Note: the PDK is modified. The flow below ran on ASAP7 with modified .lib files, in which the cells' delays, pin capacitances and power were randomly rescaled. The results are therefore not those of the original ASAP7. The other PDK files (.lef, .gds, wire RC) are unchanged.

### src/rtl/seven_seg_capture.sv
// -----------------------------------------------------------------------------
// seven_seg_capture
//
// Receive-side counterpart of the four-digit multiplexed seven-segment driver.
// Watches the scanned DIGS/SEGS bus, waits for each {DIGS,SEGS} pair to settle,
// decodes the segment pattern back to a BCD nibble and collects the four digits
// into a shadow frame. Once every digit has been seen, the frame is committed to
// the outputs together with a one-cycle valid pulse.
//
// Ports:
//   clk     system clock
//   reset   asynchronous, active-low reset
//   DIGS    digit enables, one-hot, bit n = digit n
//   SEGS    [7] = dot, [6:0] = segments a..g (a = bit 6)
//   BCD     reconstructed digits, digit n in BCD[4n+3:4n]
//   DOT     reconstructed dot per digit
//   BI      1 when the last committed frame was fully blank (dots included)
//   valid   one-cycle pulse when a frame is committed
//   err     per-digit invalid-pattern flag of the committed frame
//   stale   no frame committed for TIMEOUT clocks
// -----------------------------------------------------------------------------
module seven_seg_capture #(
    parameter int STABLE_CNT = 16,
    parameter int TIMEOUT    = 200000
) (
    input  logic        clk,
    input  logic        reset,
    input  logic [3:0]  DIGS,
    input  logic [7:0]  SEGS,
    output logic [15:0] BCD,
    output logic [3:0]  DOT,
    output logic        BI,
    output logic        valid,
    output logic [3:0]  err,
    output logic        stale
);

    localparam int CW = $clog2(STABLE_CNT + 1);
    localparam int TW = $clog2(TIMEOUT + 1);
    localparam logic [CW-1:0] CNT_MAX     = CW'(STABLE_CNT);
    localparam logic [CW-1:0] CNT_CAPTURE = CW'(STABLE_CNT - 1);
    localparam logic [TW-1:0] TMO_MAX     = TW'(TIMEOUT);

    logic [11:0]   s_reg;
    logic [3:0]    s_digs;
    logic [7:0]    s_segs;
    logic [CW-1:0] stable_cnt;
    logic          capture;
    logic          commit;
    logic [1:0]    digit_idx;
    logic [3:0]    dec_nibble;
    logic          dec_err;
    logic [3:0]    seen;
    logic [15:0]   shadow_bcd;
    logic [3:0]    shadow_dot;
    logic [3:0]    shadow_err;
    logic [3:0]    shadow_blank;
    logic [TW-1:0] tmo_cnt;

    assign s_digs = s_reg[11:8];
    assign s_segs = s_reg[7:0];

    // Input register and stability counter. The incoming pair is compared with
    // the registered copy, so the counter restarts in the same edge that s_reg
    // takes a new value and always describes how long s_reg has been steady.
    always_ff @(posedge clk or negedge reset) begin
        if (!reset) begin
            s_reg      <= '0;
            stable_cnt <= '0;
        end else begin
            s_reg <= {DIGS, SEGS};
            if ({DIGS, SEGS} != s_reg) begin
                stable_cnt <= '0;
            end else if (stable_cnt != CNT_MAX) begin
                stable_cnt <= stable_cnt + CW'(1);
            end
        end
    end

    // The counter passes through STABLE_CNT-1 exactly once per stable period
    // because it saturates one step later, giving a single capture per period.
    // Idle (no digit) or overlapping enables are silently ignored.
    assign capture = (stable_cnt == CNT_CAPTURE) && $onehot(s_digs);
    assign commit  = (seen == 4'b1111);

    // One-hot digit enable to slot index.
    always_comb begin
        digit_idx = 2'd0;
        case (s_digs)
            4'b0010: digit_idx = 2'd1;
            4'b0100: digit_idx = 2'd2;
            4'b1000: digit_idx = 2'd3;
            default: digit_idx = 2'd0;
        endcase
    end

    // Segment pattern to BCD. A dark digit decodes to F without an error so a
    // blanked display is distinguishable from a corrupted one.
    always_comb begin
        dec_nibble = 4'hF;
        dec_err    = 1'b0;
        case (s_segs[6:0])
            7'h7E:   dec_nibble = 4'd0;
            7'h30:   dec_nibble = 4'd1;
            7'h6D:   dec_nibble = 4'd2;
            7'h79:   dec_nibble = 4'd3;
            7'h33:   dec_nibble = 4'd4;
            7'h5B:   dec_nibble = 4'd5;
            7'h5F:   dec_nibble = 4'd6;
            7'h70:   dec_nibble = 4'd7;
            7'h7F:   dec_nibble = 4'd8;
            7'h7B:   dec_nibble = 4'd9;
            7'h00:   dec_nibble = 4'hF;
            default: dec_err    = 1'b1;
        endcase
    end

    // Shadow frame and seen mask. A digit captured again before the frame is
    // complete simply overwrites its slot. A capture landing on the commit edge
    // starts the next frame instead of being dropped.
    always_ff @(posedge clk or negedge reset) begin
        if (!reset) begin
            shadow_bcd   <= '0;
            shadow_dot   <= '0;
            shadow_err   <= '0;
            shadow_blank <= '0;
            seen         <= '0;
        end else begin
            if (capture) begin
                shadow_bcd[{digit_idx, 2'b00} +: 4] <= dec_nibble;
                shadow_dot[digit_idx]               <= s_segs[7];
                shadow_err[digit_idx]               <= dec_err;
                shadow_blank[digit_idx]             <= (s_segs == 8'h00);
            end
            if (commit) begin
                seen <= capture ? s_digs : 4'b0000;
            end else if (capture) begin
                seen <= seen | s_digs;
            end
        end
    end

    // Committed frame. Outputs only change on a commit and hold otherwise.
    always_ff @(posedge clk or negedge reset) begin
        if (!reset) begin
            BCD   <= 16'h0000;
            DOT   <= '0;
            err   <= '0;
            BI    <= 1'b0;
            valid <= 1'b0;
        end else begin
            valid <= commit;
            if (commit) begin
                BCD <= shadow_bcd;
                DOT <= shadow_dot;
                err <= shadow_err;
                BI  <= &shadow_blank;
            end
        end
    end

    // Scan watchdog. Cleared on the commit edge so stale is already low in the
    // cycle that valid is high.
    always_ff @(posedge clk or negedge reset) begin
        if (!reset) begin
            tmo_cnt <= '0;
        end else if (commit) begin
            tmo_cnt <= '0;
        end else if (tmo_cnt != TMO_MAX) begin
            tmo_cnt <= tmo_cnt + TW'(1);
        end
    end

    assign stale = (tmo_cnt == TMO_MAX);

endmodule

### config.mk
export PLATFORM = asap7
export DESIGN_NAME = seven_seg_capture
export DESIGN_NICKNAME = d
export VERILOG_FILES = /design/src/rtl/seven_seg_capture.sv
export SDC_FILE = /design/constraint.sdc
export NUM_CORES = 1
export LEC_CHECK = 0
export BUFFER_PORTS_ARGS = -buffer_cell BUFx2_ASAP7_75t_R
export CAP_MARGIN = 10
export CORE_MARGIN = 1.5
export CORE_UTILIZATION = 45
export CORNER = WC
export CTS_BUF_LIST = BUFx8_ASAP7_75t_R
export DETAILED_ROUTE_END_ITERATION = 10
export HOLD_SLACK_MARGIN = 2.0
export PLACE_DENSITY_LB_ADDON = 0.2
export SYNTH_ARGS = -nofsm -noshare
export SYNTH_HDL_FRONTEND = slang
export SYNTH_SLANG_ARGS = --single-unit
export WC_NLDM_LIB_FILES = /design/modified/asap7sc7p5t_AO_RVT_SS_nldm_211120.lib /design/modified/asap7sc7p5t_INVBUF_RVT_SS_nldm_220122.lib /design/modified/asap7sc7p5t_OA_RVT_SS_nldm_211120.lib /design/modified/asap7sc7p5t_SIMPLE_RVT_SS_nldm_211120.lib /design/modified/asap7sc7p5t_SEQ_RVT_SS_nldm_220123.lib
### constraint.sdc
# times in ps, capacitances in fF
create_clock -name clk -period 640 [get_ports clk]
set_input_delay 128 -clock clk [delete_from_list [all_inputs] [get_ports clk]]
set_output_delay 128 -clock clk [all_outputs]
set_load 3 [all_outputs]
### asap7_excerpts/config.mk
# From asap7/config.mk (excerpt)
# A value set with ?= is a default, which the design's own settings replace.
export DONT_USE_CELLS          = *x1p*_ASAP7* *xp*_ASAP7*
export DONT_USE_CELLS          += SDF* ICG*
export IO_PLACER_H             ?= M4
export IO_PLACER_V             ?= M5
export PLACE_DENSITY ?= 0.60
export MIN_ROUTING_LAYER       ?= M2
export MIN_CLK_ROUTING_LAYER   ?= M4
export MAX_ROUTING_LAYER       ?= M7
### asap7_excerpts/tech.lef
# From asap7/lef/asap7_tech_1x_201209.lef (excerpt)
LAYER M1
  TYPE ROUTING ;
  DIRECTION VERTICAL ;
  PITCH 0.036 ;
  WIDTH 0.018 ;
END M1
LAYER M2
  TYPE ROUTING ;
  DIRECTION HORIZONTAL ;
  WIDTH 0.018 ;
  PITCH 0.045 0.036 ;
END M2
LAYER M3
  TYPE ROUTING ;
  DIRECTION VERTICAL ;
  PITCH 0.036 ;
  WIDTH 0.018 ;
END M3
LAYER M4
  TYPE ROUTING ;
  DIRECTION HORIZONTAL ;
  PITCH 0.048 ;
  WIDTH 0.024 ;
END M4
LAYER M5
  TYPE ROUTING ;
  DIRECTION VERTICAL ;
  PITCH 0.048 ;
  WIDTH 0.024 ;
END M5
LAYER M6
  TYPE ROUTING ;
  DIRECTION HORIZONTAL ;
  PITCH 0.064 ;
  WIDTH 0.032 ;
END M6
LAYER M7
  TYPE ROUTING ;
  DIRECTION VERTICAL ;
  PITCH 0.064 ;
  WIDTH 0.032 ;
  TYPE ROUTING ;
  DIRECTION VERTICAL ;
END M7
# From asap7/lef/asap7sc7p5t_28_R_1x_220121a.lef (excerpt)
SITE asap7sc7p5t
  CLASS CORE ;
  SIZE 0.054 BY 0.270 ;
END asap7sc7p5t
### asap7_excerpts/setRC.tcl
# From asap7/setRC.tcl (excerpt)
# kohm/um and fF/um, for estimates until the routed wires are extracted.
set_layer_rc -layer M2 -resistance 4.62311E-02 -capacitance 1.84542E-01
set_layer_rc -layer M3 -resistance 3.63251E-02 -capacitance 1.53955E-01
set_layer_rc -layer M4 -resistance 2.03083E-02 -capacitance 1.89434E-01
set_layer_rc -layer M5 -resistance 1.93005E-02 -capacitance 1.71593E-01
set_layer_rc -layer M6 -resistance 1.18619E-02 -capacitance 1.76146E-01
set_layer_rc -layer M7 -resistance 1.25311E-02 -capacitance 1.47030E-01
set_wire_rc -signal -resistance 3.23151E-02 -capacitance 1.73323E-01
set_wire_rc -clock -resistance 5.13971E-02 -capacitance 1.44549E-01
### asap7_excerpts/modified/cells.lib
/* Modified .lib (not the original ASAP7 values) */
/* Excerpt of the modified library that the flow read. It holds, for a selection of cell families,
   the type with the most total area after synthesis (run 1). Some cells of the worst setup path
   after layout (run 1) are included. Some of that path's arcs have their delay table, with only the
   index points near the path's slews and loads. Further tables are examples, with their first few
   index points only. All files have the units and conditions of the first. Everything else is left
   out. */
/* /design/modified/asap7sc7p5t_AO_RVT_SS_nldm_211120.lib (modified) */
library (asap7sc7p5t_AO_RVT_SS_nldm_211120) {
  delay_model : table_lookup;
  capacitive_load_unit (1,ff);
  leakage_power_unit : "1pW";
  time_unit : "1ps";
  voltage_unit : "1V";
  nom_voltage : 0.63;
  lu_table_template (delay_template_7x7_x1) {
    variable_1 : input_net_transition;
    variable_2 : total_output_net_capacitance;
  }
  cell (AO22x1_ASAP7_75t_R) {
    area : 0.13122;
    leakage_power () {
      value : 1313.8;
    }
    pin (Y) {
      direction : output;
      function : "(A1 * A2) + (B1 * B2)";
      max_capacitance : 46.08;
    }
    pin (A1) {
      direction : input;
      capacitance : 0.260561;
    }
    pin (A2) {
      direction : input;
      capacitance : 0.285509;
    }
    pin (B1) {
      direction : input;
      capacitance : 0.277358;
    }
    pin (B2) {
      direction : input;
      capacitance : 0.296536;
    }
  }
  cell (AOI21x1_ASAP7_75t_R) {
    area : 0.11664;
    pin (Y) {
      direction : output;
      function : "(!A1 * !B) + (!A2 * !B)";
      max_capacitance : 23.04;
      timing () {
        related_pin : "A1";
        timing_sense : negative_unate;
        timing_type : combinational;
        cell_rise (delay_template_7x7_x1) {
          index_1 ("10, 20, 40");
          index_2 ("0.36, 0.72");
          values ( \
            "18.7914, 22.3075", \
            "21.9864, 25.6742", \
            "26.04, 30.5908" \
          );
        }
      }
    }
    pin (A1) {
      direction : input;
      capacitance : 0.772088;
    }
    pin (A2) {
      direction : input;
      capacitance : 0.664014;
    }
    pin (B) {
      direction : input;
      capacitance : 0.799762;
    }
  }
}
/* /design/modified/asap7sc7p5t_INVBUF_RVT_SS_nldm_220122.lib (modified) */
library (asap7sc7p5t_INVBUF_RVT_SS_nldm_211120) {
  lu_table_template (delay_template_7x7_x1) {
    variable_1 : input_net_transition;
    variable_2 : total_output_net_capacitance;
  }
  power_lut_template (power_template_7x7_x1) {
    variable_1 : input_transition_time;
    variable_2 : total_output_net_capacitance;
  }
  cell (BUFx2_ASAP7_75t_R) {
    area : 0.0729;
    leakage_power () {
      value : 2187.64;
    }
    pin (Y) {
      direction : output;
      function : "A";
      max_capacitance : 92.16;
      timing () {
        related_pin : "A";
        timing_sense : positive_unate;
        timing_type : combinational;
        cell_rise (delay_template_7x7_x1) {
          index_1 ("5, 10");
          index_2 ("1.44, 2.88, 5.76");
          values ( \
            "34.1699, 41.5867, 55.1116", \
            "36.8259, 44.2758, 57.6615" \
          );
        }
      }
      internal_power () {
        related_pin : "A";
        rise_power (power_template_7x7_x1) {
          index_1 ("5, 10");
          index_2 ("1.44, 2.88");
          values ( \
            "0.113655, 0.118832", \
            "0.112084, 0.117087" \
          );
        }
      }
    }
    pin (A) {
      direction : input;
      capacitance : 0.410265;
    }
  }
  cell (INVx1_ASAP7_75t_R) {
    area : 0.04374;
    leakage_power () {
      value : 707.158;
    }
    pin (Y) {
      direction : output;
      function : "!A";
      max_capacitance : 46.08;
      timing () {
        related_pin : "A";
        timing_sense : negative_unate;
        timing_type : combinational;
        cell_rise (delay_template_7x7_x1) {
          index_1 ("5, 10, 20");
          index_2 ("0.72, 1.44, 2.88");
          values ( \
            "9.33987, 13.7459, 22.446", \
            "11.0032, 15.4396, 24.1496", \
            "14.2974, 18.8271, 27.5567" \
          );
        }
      }
    }
    pin (A) {
      direction : input;
      capacitance : 0.457225;
    }
  }
}
/* /design/modified/asap7sc7p5t_OA_RVT_SS_nldm_211120.lib (modified) */
library (asap7sc7p5t_OA_RVT_SS_nldm_211120) {
  lu_table_template (delay_template_7x7_x1) {
    variable_1 : input_net_transition;
    variable_2 : total_output_net_capacitance;
  }
  cell (OA21x2_ASAP7_75t_R) {
    area : 0.10206;
    leakage_power () {
      value : 1771.93;
    }
    pin (Y) {
      direction : output;
      function : "(A1 * B) + (A2 * B)";
      max_capacitance : 92.16;
      timing () {
        related_pin : "A1";
        timing_sense : positive_unate;
        timing_type : combinational;
        cell_rise (delay_template_7x7_x1) {
          index_1 ("5, 10, 20");
          index_2 ("1.44, 2.88, 5.76");
          values ( \
            "36.5387, 43.5594, 55.8132", \
            "38.3914, 45.4217, 57.6795", \
            "42.5686, 49.5655, 61.8326" \
          );
        }
      }
    }
    pin (A1) {
      direction : input;
      capacitance : 0.379624;
    }
    pin (A2) {
      direction : input;
      capacitance : 0.401764;
    }
    pin (B) {
      direction : input;
      capacitance : 0.39339;
    }
  }
}
/* /design/modified/asap7sc7p5t_SIMPLE_RVT_SS_nldm_211120.lib (modified) */
library (asap7sc7p5t_SIMPLE_RVT_SS_nldm_211120) {
  lu_table_template (delay_template_7x7_x1) {
    variable_1 : input_net_transition;
    variable_2 : total_output_net_capacitance;
  }
  power_lut_template (power_template_7x7_x1) {
    variable_1 : input_transition_time;
    variable_2 : total_output_net_capacitance;
  }
  cell (AND3x1_ASAP7_75t_R) {
    area : 0.08748;
    leakage_power () {
      value : 1688.74;
    }
    pin (Y) {
      direction : output;
      function : "(A * B * C)";
      max_capacitance : 46.08;
      timing () {
        related_pin : "A";
        timing_sense : positive_unate;
        timing_type : combinational;
        cell_rise (delay_template_7x7_x1) {
          index_1 ("5, 10, 20");
          index_2 ("0.72, 1.44");
          values ( \
            "33.3339, 39.3978", \
            "34.5921, 40.6203", \
            "37.4763, 43.5222" \
          );
        }
      }
    }
    pin (A) {
      direction : input;
      capacitance : 0.455394;
    }
    pin (B) {
      direction : input;
      capacitance : 0.42424;
    }
    pin (C) {
      direction : input;
      capacitance : 0.423585;
    }
  }
  cell (NAND2x1_ASAP7_75t_R) {
    area : 0.08748;
    leakage_power () {
      value : 764.925;
    }
    pin (Y) {
      direction : output;
      function : "(!A) + (!B)";
      max_capacitance : 46.08;
      timing () {
        related_pin : "A";
        timing_sense : negative_unate;
        timing_type : combinational;
        cell_rise (delay_template_7x7_x1) {
          index_1 ("5, 10, 20");
          index_2 ("0.72, 1.44");
          values ( \
            "15.0962, 19.883", \
            "16.7544, 21.5823", \
            "20.3222, 25.1208" \
          );
        }
      }
      internal_power () {
        related_pin : "B";
        rise_power (power_template_7x7_x1) {
          index_1 ("5, 10, 20");
          index_2 ("0.72, 1.44, 2.88");
          values ( \
            "0.0882554, 0.0910159, 0.093024", \
            "0.0846307, 0.0880872, 0.0904812", \
            "0.0818161, 0.0836806, 0.0871707" \
          );
        }
      }
    }
    pin (A) {
      direction : input;
      capacitance : 0.795413;
    }
    pin (B) {
      direction : input;
      capacitance : 0.795022;
    }
  }
  cell (NOR2x1_ASAP7_75t_R) {
    area : 0.08748;
    leakage_power () {
      value : 730.366;
    }
    pin (Y) {
      direction : output;
      function : "(!A * !B)";
      max_capacitance : 46.08;
      timing () {
        related_pin : "A";
        timing_sense : negative_unate;
        timing_type : combinational;
        cell_rise (delay_template_7x7_x1) {
          index_1 ("5, 10");
          index_2 ("0.72, 1.44");
          values ( \
            "15.7575, 21.0121", \
            "17.6018, 22.8954" \
          );
        }
      }
    }
    pin (A) {
      direction : input;
      capacitance : 0.855587;
    }
    pin (B) {
      direction : input;
      capacitance : 0.869645;
    }
  }
  cell (OR3x1_ASAP7_75t_R) {
    area : 0.08748;
    pin (Y) {
      direction : output;
      function : "(A) + (B) + (C)";
      max_capacitance : 46.08;
      timing () {
        related_pin : "C";
        timing_sense : positive_unate;
        timing_type : combinational;
        cell_fall (delay_template_7x7_x1) {
          index_1 ("20, 40, 80");
          index_2 ("0.72, 1.44, 2.88");
          values ( \
            "72.2121, 80.8248, 94.9092", \
            "77.9399, 86.5424, 100.579", \
            "87.1441, 96.0831, 110.461" \
          );
        }
      }
    }
    pin (A) {
      direction : input;
      capacitance : 0.593113;
    }
    pin (B) {
      direction : input;
      capacitance : 0.551775;
    }
    pin (C) {
      direction : input;
      capacitance : 0.552338;
    }
  }
  cell (OR4x1_ASAP7_75t_R) {
    area : 0.10206;
    leakage_power () {
      value : 671.418;
    }
    pin (Y) {
      direction : output;
      function : "(A) + (B) + (C) + (D)";
      max_capacitance : 46.08;
      timing () {
        related_pin : "D";
        timing_sense : positive_unate;
        timing_type : combinational;
        cell_fall (delay_template_7x7_x1) {
          index_1 ("40, 80");
          index_2 ("0.72, 1.44");
          values ( \
            "98.1112, 107.979", \
            "106.663, 116.656" \
          );
        }
      }
    }
    pin (A) {
      direction : input;
      capacitance : 0.598307;
    }
    pin (B) {
      direction : input;
      capacitance : 0.55067;
    }
    pin (C) {
      direction : input;
      capacitance : 0.546321;
    }
    pin (D) {
      direction : input;
      capacitance : 0.566942;
    }
  }
  cell (OR5x1_ASAP7_75t_R) {
    area : 0.11664;
    pin (Y) {
      direction : output;
      function : "(A) + (B) + (C) + (D) + (E)";
      max_capacitance : 46.08;
      timing () {
        related_pin : "C";
        timing_sense : positive_unate;
        timing_type : combinational;
        cell_fall (delay_template_7x7_x1) {
          index_1 ("40, 80, 160");
          index_2 ("0.72, 1.44, 2.88");
          values ( \
            "114.681, 125.736, 143.176", \
            "124.821, 135.952, 153.361", \
            "139.171, 150.798, 169.042" \
          );
        }
      }
    }
    pin (A) {
      direction : input;
      capacitance : 0.521703;
    }
    pin (B) {
      direction : input;
      capacitance : 0.469518;
    }
    pin (C) {
      direction : input;
      capacitance : 0.46785;
    }
    pin (D) {
      direction : input;
      capacitance : 0.469232;
    }
    pin (E) {
      direction : input;
      capacitance : 0.509404;
    }
  }
  cell (OR5x2_ASAP7_75t_R) {
    area : 0.13122;
    pin (Y) {
      direction : output;
      function : "(A) + (B) + (C) + (D) + (E)";
      max_capacitance : 92.16;
      timing () {
        related_pin : "E";
        timing_sense : positive_unate;
        timing_type : combinational;
        cell_fall (delay_template_7x7_x1) {
          index_1 ("20, 40, 80");
          index_2 ("1.44, 2.88");
          values ( \
            "140.072, 152.776", \
            "144.926, 157.646", \
            "152.903, 165.622" \
          );
        }
      }
    }
    pin (A) {
      direction : input;
      capacitance : 0.520968;
    }
    pin (B) {
      direction : input;
      capacitance : 0.466639;
    }
    pin (C) {
      direction : input;
      capacitance : 0.464855;
    }
    pin (D) {
      direction : input;
      capacitance : 0.467386;
    }
    pin (E) {
      direction : input;
      capacitance : 0.508163;
    }
  }
  cell (TIEHIx1_ASAP7_75t_R) {
    area : 0.04374;
    leakage_power () {
      value : 0.925386;
    }
    pin (H) {
      direction : output;
      function : "1";
    }
  }
  cell (XOR2x2_ASAP7_75t_R) {
    area : 0.16038;
    leakage_power () {
      value : 2896.55;
    }
    pin (Y) {
      direction : output;
      function : "(A * !B) + (!A * B)";
      max_capacitance : 92.16;
      timing () {
        related_pin : "A";
        timing_sense : positive_unate;
        timing_type : combinational;
        when : "!B";
        cell_rise (delay_template_7x7_x1) {
          index_1 ("5, 10");
          index_2 ("1.44, 2.88");
          values ( \
            "36.9321, 43.7584", \
            "38.5606, 45.3723" \
          );
        }
      }
    }
    pin (A) {
      direction : input;
      capacitance : 0.804892;
    }
    pin (B) {
      direction : input;
      capacitance : 0.856098;
    }
  }
}
/* /design/modified/asap7sc7p5t_SEQ_RVT_SS_nldm_220123.lib (modified) */
library (asap7sc7p5t_SEQ_RVT_SS_nldm_220123) {
  lu_table_template (delay_template_7x7) {
    variable_1 : input_net_transition;
    variable_2 : total_output_net_capacitance;
  }
  power_lut_template (passive_power_template_7x1) {
    variable_1 : input_transition_time;
  }
  cell (DFFASRHQNx1_ASAP7_75t_R) {
    area : 0.37908;
    leakage_power () {
      value : 2362.59;
    }
    pin (QN) {
      direction : output;
      function : "IQN";
      max_capacitance : 46.08;
      timing () {
        related_pin : "CLK";
        timing_sense : non_unate;
        timing_type : rising_edge;
        cell_fall (delay_template_7x7) {
          index_1 ("20, 40, 80");
          index_2 ("0.72, 1.44");
          values ( \
            "78.1499, 86.659", \
            "84.4337, 92.9419", \
            "94.458, 102.999" \
          );
        }
      }
    }
    pin (CLK) {
      direction : input;
      capacitance : 0.399263;
      internal_power () {
        when : "(!D * !RESETN * !SETN * !QN)";
        rise_power (passive_power_template_7x1) {
          index_1 ("5, 10, 20");
          values ( \
            "0.210145, 0.208589, 0.206124" \
          );
        }
      }
    }
    pin (D) {
      direction : input;
      capacitance : 0.485586;
    }
    pin (RESETN) {
      direction : input;
      capacitance : 0.647703;
    }
    pin (SETN) {
      direction : input;
      capacitance : 0.944297;
    }
    ff (IQN,IQNN) {
      clear : "!SETN";
      clocked_on : "CLK";
      next_state : "!D";
      preset : "!RESETN";
    }
  }
}
Results with the modified .lib:
Use of the excerpt's cells after synthesis (run 1)
{"lib_cell": "DFFASRHQNx1", "count": 93, "total_area_um2": 35.254}
{"lib_cell": "NAND2x1", "count": 64, "total_area_um2": 5.599}
{"lib_cell": "BUFx2", "count": 74, "total_area_um2": 5.395}
{"lib_cell": "OA21x2", "count": 48, "total_area_um2": 4.899}
{"lib_cell": "XOR2x2", "count": 16, "total_area_um2": 2.566}
{"lib_cell": "INVx1", "count": 47, "total_area_um2": 2.056}
{"lib_cell": "OR4x1", "count": 15, "total_area_um2": 1.531}
{"lib_cell": "AND3x1", "count": 14, "total_area_um2": 1.225}
{"lib_cell": "NOR2x1", "count": 13, "total_area_um2": 1.137}
{"lib_cell": "OR3x1", "count": 12, "total_area_um2": 1.050}
{"lib_cell": "AO22x1", "count": 5, "total_area_um2": 0.656}
{"lib_cell": "OR5x1", "count": 4, "total_area_um2": 0.467}
{"lib_cell": "OR5x2", "count": 1, "total_area_um2": 0.131}
{"lib_cell": "AOI21x1", "count": 1, "total_area_um2": 0.117}
{"lib_cell": "TIEHIx1", "count": 1, "total_area_um2": 0.044}
{"lib_cell": "other types (15)", "count": 56, "total_area_um2": 6.022}
{"lib_cell": "total", "count": 464, "total_area_um2": 68.147}

Cell delays on the worst setup path of the routed design (run 1)
Loads are pin plus wire capacitance. Wire resistance can move a delay away from a plain table lookup.
{"block": "layout_launch", "path_kind": "register to register", "launch_clock_arrival_ps": 106.3}
{"lib_cell": "DFFASRHQNx1", "pins": "CLK -> QN", "edge_in_out": "rise -> fall", "input_wire_delay_ps": 0.0, "input_slew_ps": 31.7, "fanout": 2, "output_load_fF": 1.14, "arc_delay_ps": 86.7, "out_arrival_ps": 193.0}
{"lib_cell": "OR5x2", "pins": "E -> Y", "edge_in_out": "fall -> fall", "input_wire_delay_ps": 0.1, "input_slew_ps": 36.5, "fanout": 2, "output_load_fF": 1.19, "arc_delay_ps": 141.8, "out_arrival_ps": 334.9}
{"lib_cell": "OR5x1", "pins": "C -> Y", "edge_in_out": "fall -> fall", "input_wire_delay_ps": 0.1, "input_slew_ps": 47.3, "fanout": 4, "output_load_fF": 2.54, "arc_delay_ps": 140.7, "out_arrival_ps": 475.7}
{"lib_cell": "OR4x1", "pins": "D -> Y", "edge_in_out": "fall -> fall", "input_wire_delay_ps": 0.3, "input_slew_ps": 72.4, "fanout": 2, "output_load_fF": 1.26, "arc_delay_ps": 112.5, "out_arrival_ps": 588.5}
{"lib_cell": "OR3x1", "pins": "C -> Y", "edge_in_out": "fall -> fall", "input_wire_delay_ps": 0.1, "input_slew_ps": 44.9, "fanout": 1, "output_load_fF": 0.86, "arc_delay_ps": 80.7, "out_arrival_ps": 669.3}
{"lib_cell": "AOI21x1", "pins": "A1 -> Y", "edge_in_out": "fall -> rise", "input_wire_delay_ps": 0.1, "input_slew_ps": 31.5, "fanout": 1, "output_load_fF": 0.60, "arc_delay_ps": 27.0, "out_arrival_ps": 696.4}
{"block": "layout_path_end", "arrival_time_ps": 696.5, "required_time_ps": 716.0, "setup_slack_ps": 19.5}

Results with the modified .lib:
==> results_dict.tcl, run 1 <==
set metrics [dict create \
    hp-class "primary input to flop" \
    syn-cell-area_um2 68.1 \
    dpl_worst_slack_ps 20.6 \
    grt-busiest-layer "M2" \
    ys_warn_count 1 \
    fin_crit_sh_pct 96.9 \
    clockBufferDepth 2 \
    hold_violations 0 \
    antenna_cells 0 \
    worstReg2RegStart "tmo_cnt[4]" \
    holdPathEnd "s_reg[2]" \
    slew_viol_final 0 \
    cts.sink_count 93 \
    fin_tns_setup_ps 0 \
    wl_mm 1.11 \
    port_buffers 40 \
    grt-ovfl-total 0 \
    rsz0062_at_grt "false" \
    dpl-instance-area_um2 74.0 \
    critPathKind "flop to flop" \
    worstSetupStartpointType "flop" \
    grt_use_m4_pct 1.81 \
    ir_drop_mv 0.902 \
    numCtsBuffers 9 \
    yosysUniqueCellTypes 30 \
    drt_iter0_markers 78 \
    grt_max_degree 66 \
    row_count 45 \
    use_m2_pct 13.4 \
    cp-end-kind "flop" \
    cts_max_level 3 \
    rr_worst_depth 5 \
    p_per_area_nw_per_um2 2160 \
    worstSkewPairLatency_ps 108 \
    layout.nets 566 \
    start_util_pct 45.8 \
    nFillCells 785 \
    die_x_um 15.3 \
    reg_top3 "tmo_cnt: 18 flops, BCD: 16 flops, shadow_bcd: 16 flops" \
    drv_cap 0 \
    grt_usage_pct 5.95 \
    path_max_fanout 4 \
    m3_usage_pct 12.0 \
    drive_gt1_share_pct 29.3 \
    die-area_um2 234 \
    synth_seq_cells 93 \
    largest_reg_flops 18 \
    cts_setup_buffers 0 \
    register_area_um2 35.3 \
    outcome "completed" \
    min_path_cells 1 \
    p_leak_uw 0.681 \
    setup_viol 0 \
    io_pins 41 \
    hp-start "SEGS[2]" \
    fin_skew_ps 5.84 \
    arrival_ps 696 \
    fmax_mhz 1610 \
    relSlewSlack_pct 16.6 \
    cts_resized 0 \
    r2r-end "tmo_cnt[12]" \
    gp_congestion 0.523 \
    grt_pass1_wl_mm 1.78 \
    dr.pass1.iters 3 \
    synth-seq-area-share_pct 51.7 \
    rrSetupSlack_ps 20 \
    path_clk_slew_ps 33 \
    post-route-drc-count 0 \
    worst_pin_slew_ps 267 \
    area_delta_synth_final_pct 11.4 \
    syn_avg_cell_area_um2 0.147 \
    core_area_um2 149 \
    vias_per_cell 6.30 \
    netlist_instances 464 \
    mostFrequentLayoutCells "DFFASRHQNx1, TIEHIx1, NAND2x1, INVx1, OA21x2" \
    whs_ps 33.1 \
    dpl.hpwl_um 800 \
    vias 4070 \
    required_ps 716 \
    holdBufCountCts 0 \
    wl_per_cell_um 1.72 \
    multi_input_area_um2 25.0 \
    ant_nets 0 \
    regMostFlops "tmo_cnt" \
    min_period_ps 620 \
    die_y_um 15.3 \
    grt_pass1_vias 3687 \
    setup_slack_ps 19.5 \
    ctsRootBufferMaster "BUFx8" \
    cts_tree "done" \
    design_area_um2 75.9 \
]
-- kinds of logic after synthesis --
family                 count (synthesis)  share of synthesized area (%)
AO/OA/AOI/OAI                         72                           11.4
XOR/XNOR                              16                           3.77
buffers and inverters                124                           11.5
flip-flops                            93                           51.7
other                                  1                         0.0642
AND/OR/NAND/NOR                      158                           21.5
-- worst max-delay path: stages (launching register included) --
cell	delay (ps)
DFFASRHQNx1	87
OR5x2	142
OR5x1	141
OR4x1	113
OR3x1	81
AOI21x1	27
-- area by class of cell --
type / instances / area share [%]
Tie cell: 93 / 5.36
Tap cell: 90 / 3.46
Multi-Input combinational cell: 246 / 32.9
Clock buffer: 9 / 2.07
Sequential cell: 93 / 46.4
Clock inverter: 6 / 0.442
Timing Repair Buffer: 62 / 6.58
Inverter: 47 / 2.73
-- cells in the mapped netlist --
master       count  area, µm²
XOR2x2          16       2.57
BUFx2           74       5.39
AO211x2          1      0.233
AND4x2           1      0.117
OA211x2          2      0.233
OR2x2            8      0.700
AND4x1          10       1.02
AO22x1           5      0.656
BUFx3            1     0.0875
OA21x2          48       4.90
NOR2x1          13       1.14
AOI21x1          1      0.117
OR2x4            1      0.117
AND2x4           1      0.146
AND5x1           4      0.467
INVx1           47       2.06
OR4x1           15       1.53
DFFASRHQNx1     93       35.3
OR3x1           12       1.05
NOR3x1           1      0.160
AND2x2           7      0.612
OR5x1            4      0.467
AND3x2           2      0.204
AND3x1          14       1.22
TIEHIx1          1     0.0437
AO21x1           4      0.350
BUFx6f           2      0.292
NAND2x1         64       5.60
OR5x2            1      0.131
OAI21x1         11       1.28
-- through the flow --
step                util, %  std cells  power, µW
finish                 51.0        646        164
global route           51.0        646        171
CTS                    51.0        646        165
detailed placement     49.7        631       94.2
global placement       49.7        631       94.0
floorplan                 -        556       89.6
-- per-layer routing --
layer | wire, µm | up-vias
M7 | 0 | -
M6 | 0 | 0
M5 | 23 | 0
M4 | 83 | 29
M3 | 558 | 183
M2 | 446 | 2318
M1 | - | 1540
-- worst max-delay path by stage --
stage | endpoint | depth (start not counted) | from | slack, ps
5_1_grt | tmo_cnt[12] | 5 | tmo_cnt[4] | 9
6_report | tmo_cnt[12] | 5 | tmo_cnt[4] | 20
3_3_place_gp | tmo_cnt[12] | 5 | tmo_cnt[4] | 28
3_5_place_dp | tmo_cnt[12] | 5 | tmo_cnt[4] | 21
2_1_floorplan | tmo_cnt[17] | 7 | tmo_cnt[0] | -43
4_1_cts | tmo_cnt[12] | 5 | tmo_cnt[4] | 18
-- power breakdown --
group | switching (µW) | leakage (µW) | total, µW | internal, µW
clock network | 39.6 | 0.0383 | 71.8 | 32.1
logic | 8.05 | 0.537 | 12.1 | 3.52
registers | 1.75 | 0.106 | 79.8 | 78.0
total | 49.4 | 0.681 | 164 | 114
Power figures use the tool's default switching activity.
==> run 2: changes to the inputs <==
Settings changed: RECOVER_POWER set to 50.
Results with the modified .lib:
==> results_dict.tcl, run 2 (same netlist as run 1, synthesis figures left out) <==
set metrics [dict create \
    cts_max_level 3 \
    rrSetupSlack_ps 20 \
    path_clk_slew_ps 33 \
    largest_reg_flops 18 \
    port_buffers 40 \
    violations "slew limit" \
    drive_gt1_share_pct 29.3 \
    row_count 45 \
    area_delta_synth_final_pct 11.3 \
    cts_resized 0 \
    holdBufCountCts 0 \
    path_max_fanout 4 \
    io_pins 41 \
    final_util_pct 50.9 \
    ant_nets 0 \
    die_y_um 15.3 \
    cp-end-kind "flop" \
    outcome "finished with violations" \
    pwr-share-seq_pct 48.8 \
    dr.pass1.iters 3 \
    wl_per_cell_um 1.72 \
    design_area_um2 75.8 \
    setup_slack_ps 19.5 \
    reg_top3 "tmo_cnt: 18 flops, BCD: 16 flops, shadow_bcd: 16 flops" \
    grt_pass1_vias 3687 \
    p_leak_uw 0.677 \
    worstSetupStartpointType "flop" \
    setup_viol 0 \
    critPathKind "flop to flop" \
    drv_cap 0 \
    drt_iter0_markers 78 \
    numCtsBuffers 9 \
    slew_viol_final 66 \
    grt_max_degree 66 \
    pwr-share-clk_pct 43.9 \
    post-route-drc-count 0 \
    p_per_area_nw_per_um2 2160 \
    cts_tree "done" \
    startpoint "tmo_cnt[4]" \
    start_util_pct 45.8 \
    required_ps 716 \
    relSlewSlack_pct -80.8 \
    fin_skew_ps 5.84 \
    worstSkewPairLatency_ps 108 \
    ir_drop_mv 0.902 \
    pwr-share-comb_pct 7.3 \
    cts.sink_count 93 \
    dpl_worst_slack_ps 20.6 \
    grt_pass1_wl_mm 1.78 \
    core_area_um2 149 \
    r2r-end "tmo_cnt[12]" \
    worst_pin_slew_ps 578 \
    worstReg2RegStart "tmo_cnt[4]" \
    grt-ovfl-total 0 \
    regMostFlops "tmo_cnt" \
    ctsRootBufferMaster "BUFx8" \
    antenna_cells 0 \
    vias_per_cell 6.30 \
    grt_usage_pct 5.95 \
    swShare_pct 30.2 \
    arrival_ps 696 \
    die_x_um 15.3 \
    hp-class "primary input to flop" \
    rr_worst_depth 5 \
    nFillCells 787 \
    fmax_mhz 1610 \
    fin_crit_sh_pct 96.9 \
    die-area_um2 234 \
    whs_ps 33.1 \
    vias 4070 \
    fin_tns_setup_ps 0 \
    layout.nets 566 \
    cts_setup_buffers 0 \
    gp_congestion 0.523 \
    wl_mm 1.11 \
    clockBufferDepth 2 \
    rsz0062_at_grt "false" \
    intPower_uw 114 \
    switchingPower_uw 49.4 \
    dpl-instance-area_um2 74.0 \
    min_period_ps 620 \
    hold_violations 0 \
    dpl.hpwl_um 800 \
    endpoint "tmo_cnt[12]" \
    mostFrequentLayoutCells "DFFASRHQNx1, TIEHIx1, NAND2x1, INVx1, OA21x2" \
]
==> run 2: worst min path at each step <==
stage,start,endpoint,slack (ps),cells after the start
2_1_floorplan,BI,BI,73,1
3_3_place_gp,seen[2],seen[2],75,1
3_5_place_dp,seen[2],seen[2],76,1
4_1_cts,SEGS[2],s_reg[2],29,1
5_1_grt,SEGS[3],s_reg[3],25,1
6_report,SEGS[2],s_reg[2],33,1
==> run 2: power by group through the flow <==
stage	Clock, µW	Combinational (µW)	Sequential (µW)
4_1_cts	73.5	12.0	79.8
5_1_grt	77.6	12.9	79.9
2_1_floorplan	0	8.70	80.9
3_3_place_gp	0	11.9	82.1
3_5_place_dp	0	12.0	82.2
6_report	71.8	11.9	79.9
==> run 2: critical path, cell delays in order, from the launching register on <==
cell	delay, ps
DFFASRHQNx1	87
OR5x2	142
OR5x1	141
OR4x1	113
OR3x1	81
AOI21x1	27
==> run 2: cell type report <==
cell class,instances,area [µm²],share of cell area (%)
flip-flops and latches,93,35.3,46.5
clock buffers,9,1.57,2.08
inverters,47,2.07,2.73
clock inverters,6,0.335,0.442
multi-input cells,246,25.0,33.0
repair buffers,62,4.87,6.42
tie cells,93,4.07,5.37
well taps,90,2.62,3.46
==> run 2: routing by layer <==
metal	vias up	GRT usage (%)	wire (µm)
M1	1540	-	-
M2	2318	13.4	446
M3	183	12.0	558
M4	29	1.81	83
M5	0	1.87	23
M6	0	0	0
M7	-	0	0
==> run 2: per-stage QoR <==
step                      total power (µW)  std cells
after floorplan                       89.6        556
after global placement                94.0        631
after detailed placement              94.2        631
after CTS                              165        646
after global routing                   170        646
final                                  164        646
==> run 3: changes to the inputs <==
Settings changed: CORE_UTILIZATION 45 to 50, RECOVER_POWER 50 to unset.
Results with the modified .lib:
==> results_dict.tcl, run 3 (same netlist as run 1, synthesis figures left out) <==
set metrics [dict create \
    fin_cells 644 \
    cts_setup_buffers 0 \
    cts_tree "done" \
    p_leak_uw 0.693 \
    rsz0062_at_grt "false" \
    numCtsBuffers 9 \
    crit_chain "OR5x2 > OR5x1 > BUFx3 > OR3x1 > NAND2x1 > OA211x2" \
    grt-ovfl-total 0 \
    largest_reg_flops 18 \
    die-area_um2 215 \
    dp.cells 629 \
    relSlewSlack_pct 32.4 \
    drv_cap 0 \
    arrival_ps 696 \
    post-route-drc-count 0 \
    grt_usage_pct 6.33 \
    wl_mm 1.06 \
    die_x_um 14.7 \
    mostFrequentLayoutCells "DFFASRHQNx1, TIEHIx1, NAND2x1, OA21x2, INVx1" \
    total_power_uw 167 \
    path_delay_family "simple AND/OR/NAND/NOR gates" \
    slew_viol_final 0 \
    dr.pass1.iters 3 \
    cts.sink_count 93 \
    hp-class "primary input to flop" \
    fmax_mhz 1630 \
    setup_viol 0 \
    required_ps 722 \
    slowest_stage "OR5x2" \
    clockBufferDepth 2 \
    final_util_pct 57.9 \
    ctsRootBufferMaster "BUFx8" \
    worstSkewPairLatency_ps 109 \
    grt_max_degree 51 \
    dpl.hpwl_um 773 \
    vias_per_cell 6.37 \
    layout.nets 570 \
    fin_skew_ps 6.10 \
    io_pins 41 \
    top_layer_used "M5" \
    whs_ps 32.7 \
    m3_length_um 515 \
    vias 4105 \
    row_count 42 \
    fin_tns_setup_ps 0 \
    min_period_ps 615 \
    ir_drop_mv 1.13 \
    routed-wl-m4_um 86 \
    cp-end-kind "flop" \
    slowest_delay_ps 141 \
    cts_max_level 3 \
    die_y_um 14.7 \
    p_per_area_nw_per_um2 2190 \
    core_area_um2 132 \
    path_max_fanout 8 \
    grt_pass1_vias 3730 \
    worst_pin_slew_ps 216 \
    cts_resized 0 \
    hold_violations 0 \
    area_delta_synth_final_pct 11.9 \
    nFillCells 691 \
    wl_m2_um 433 \
    drt_iter0_markers 86 \
    critPathKind "flop to flop" \
    worstSetupStartpointType "flop" \
    regMostFlops "tmo_cnt" \
    reg_top3 "tmo_cnt: 18 flops, BCD: 16 flops, shadow_bcd: 16 flops" \
    wl_per_cell_um 1.65 \
    port_buffers 40 \
    holdBufCountCts 0 \
    outcome "completed" \
    path_clk_slew_ps 34 \
    critPathBufInv 1 \
    fin_crit_sh_pct 96.1 \
    start_util_pct 51.8 \
    drive_gt1_share_pct 30.4 \
    antenna_cells 0 \
    grt_pass1_wl_mm 1.77 \
    gp_congestion 0.525 \
    ant_nets 0 \
]
==> run 3: changes by cell type in the layout (fill, tap and decap cells not counted) <==
cell    delta
BUFx2      -3
BUFx3      +5
BUFx5      +1
BUFx6f     +1
INVx1      -3
INVx2      +1
INVx4      +1
INVx5      +1
==> run 3: cell type report <==
| cell class | instances | area, µm² | area share (%) |
|---|---|---|---|
| Tie cell | 93 | 4.07 | 5.34 |
| Timing Repair Buffer | 66 | 5.35 | 7.02 |
| Sequential cell | 93 | 35.3 | 46.2 |
| Clock inverter | 6 | 0.452 | 0.593 |
| Clock buffer | 9 | 1.57 | 2.07 |
| Tap cell | 84 | 2.45 | 3.21 |
| Multi-Input combinational cell | 246 | 25.0 | 32.8 |
| Inverter | 47 | 2.07 | 2.72 |
==> run 3: where the power goes <==
group          leakage (µW)  switching (µW)  total [µW]  internal (µW)
sequential            0.106            1.70        79.8           77.9
clock                0.0412            41.9        74.7           32.8
combinational         0.547            8.03        12.2           3.64
==> run 3: worst paths after layout <==
path	slack [ps]	cells past startpoint	start	to
worst max-delay path	25	6	tmo_cnt[4]	tmo_cnt[14]
worst min-delay path	33	1	SEGS[3]	s_reg[3]
worst max register to register	25	6	tmo_cnt[4]	tmo_cnt[14]
worst min register to register	75	1	seen[3]	seen[3]
max in group asynchronous	414	2	reset	tmo_cnt[1]
min in group asynchronous	60	1	reset	BCD[2]
==> run 3: layer usage <==
metal  GRT usage (%)  vias to the layer above
M7                 0                        -
M3              12.2                      209
M4              2.08                       33
M2              14.7                     2315
M6                 0                        0
M1                 -                     1548
M5              2.11                        0
==> run 3: stage by stage <==
step / setup WS (ps) / instance area, µm²
2_1_floorplan: -42.7 / 72.2
3_3_place_gp: 24.1 / 74.2
3_5_place_dp: 16.7 / 74.2
4_1_cts: 11.1 / 76.2
5_1_grt: 8.85 / 76.2
6_report: 25.2 / 76.2
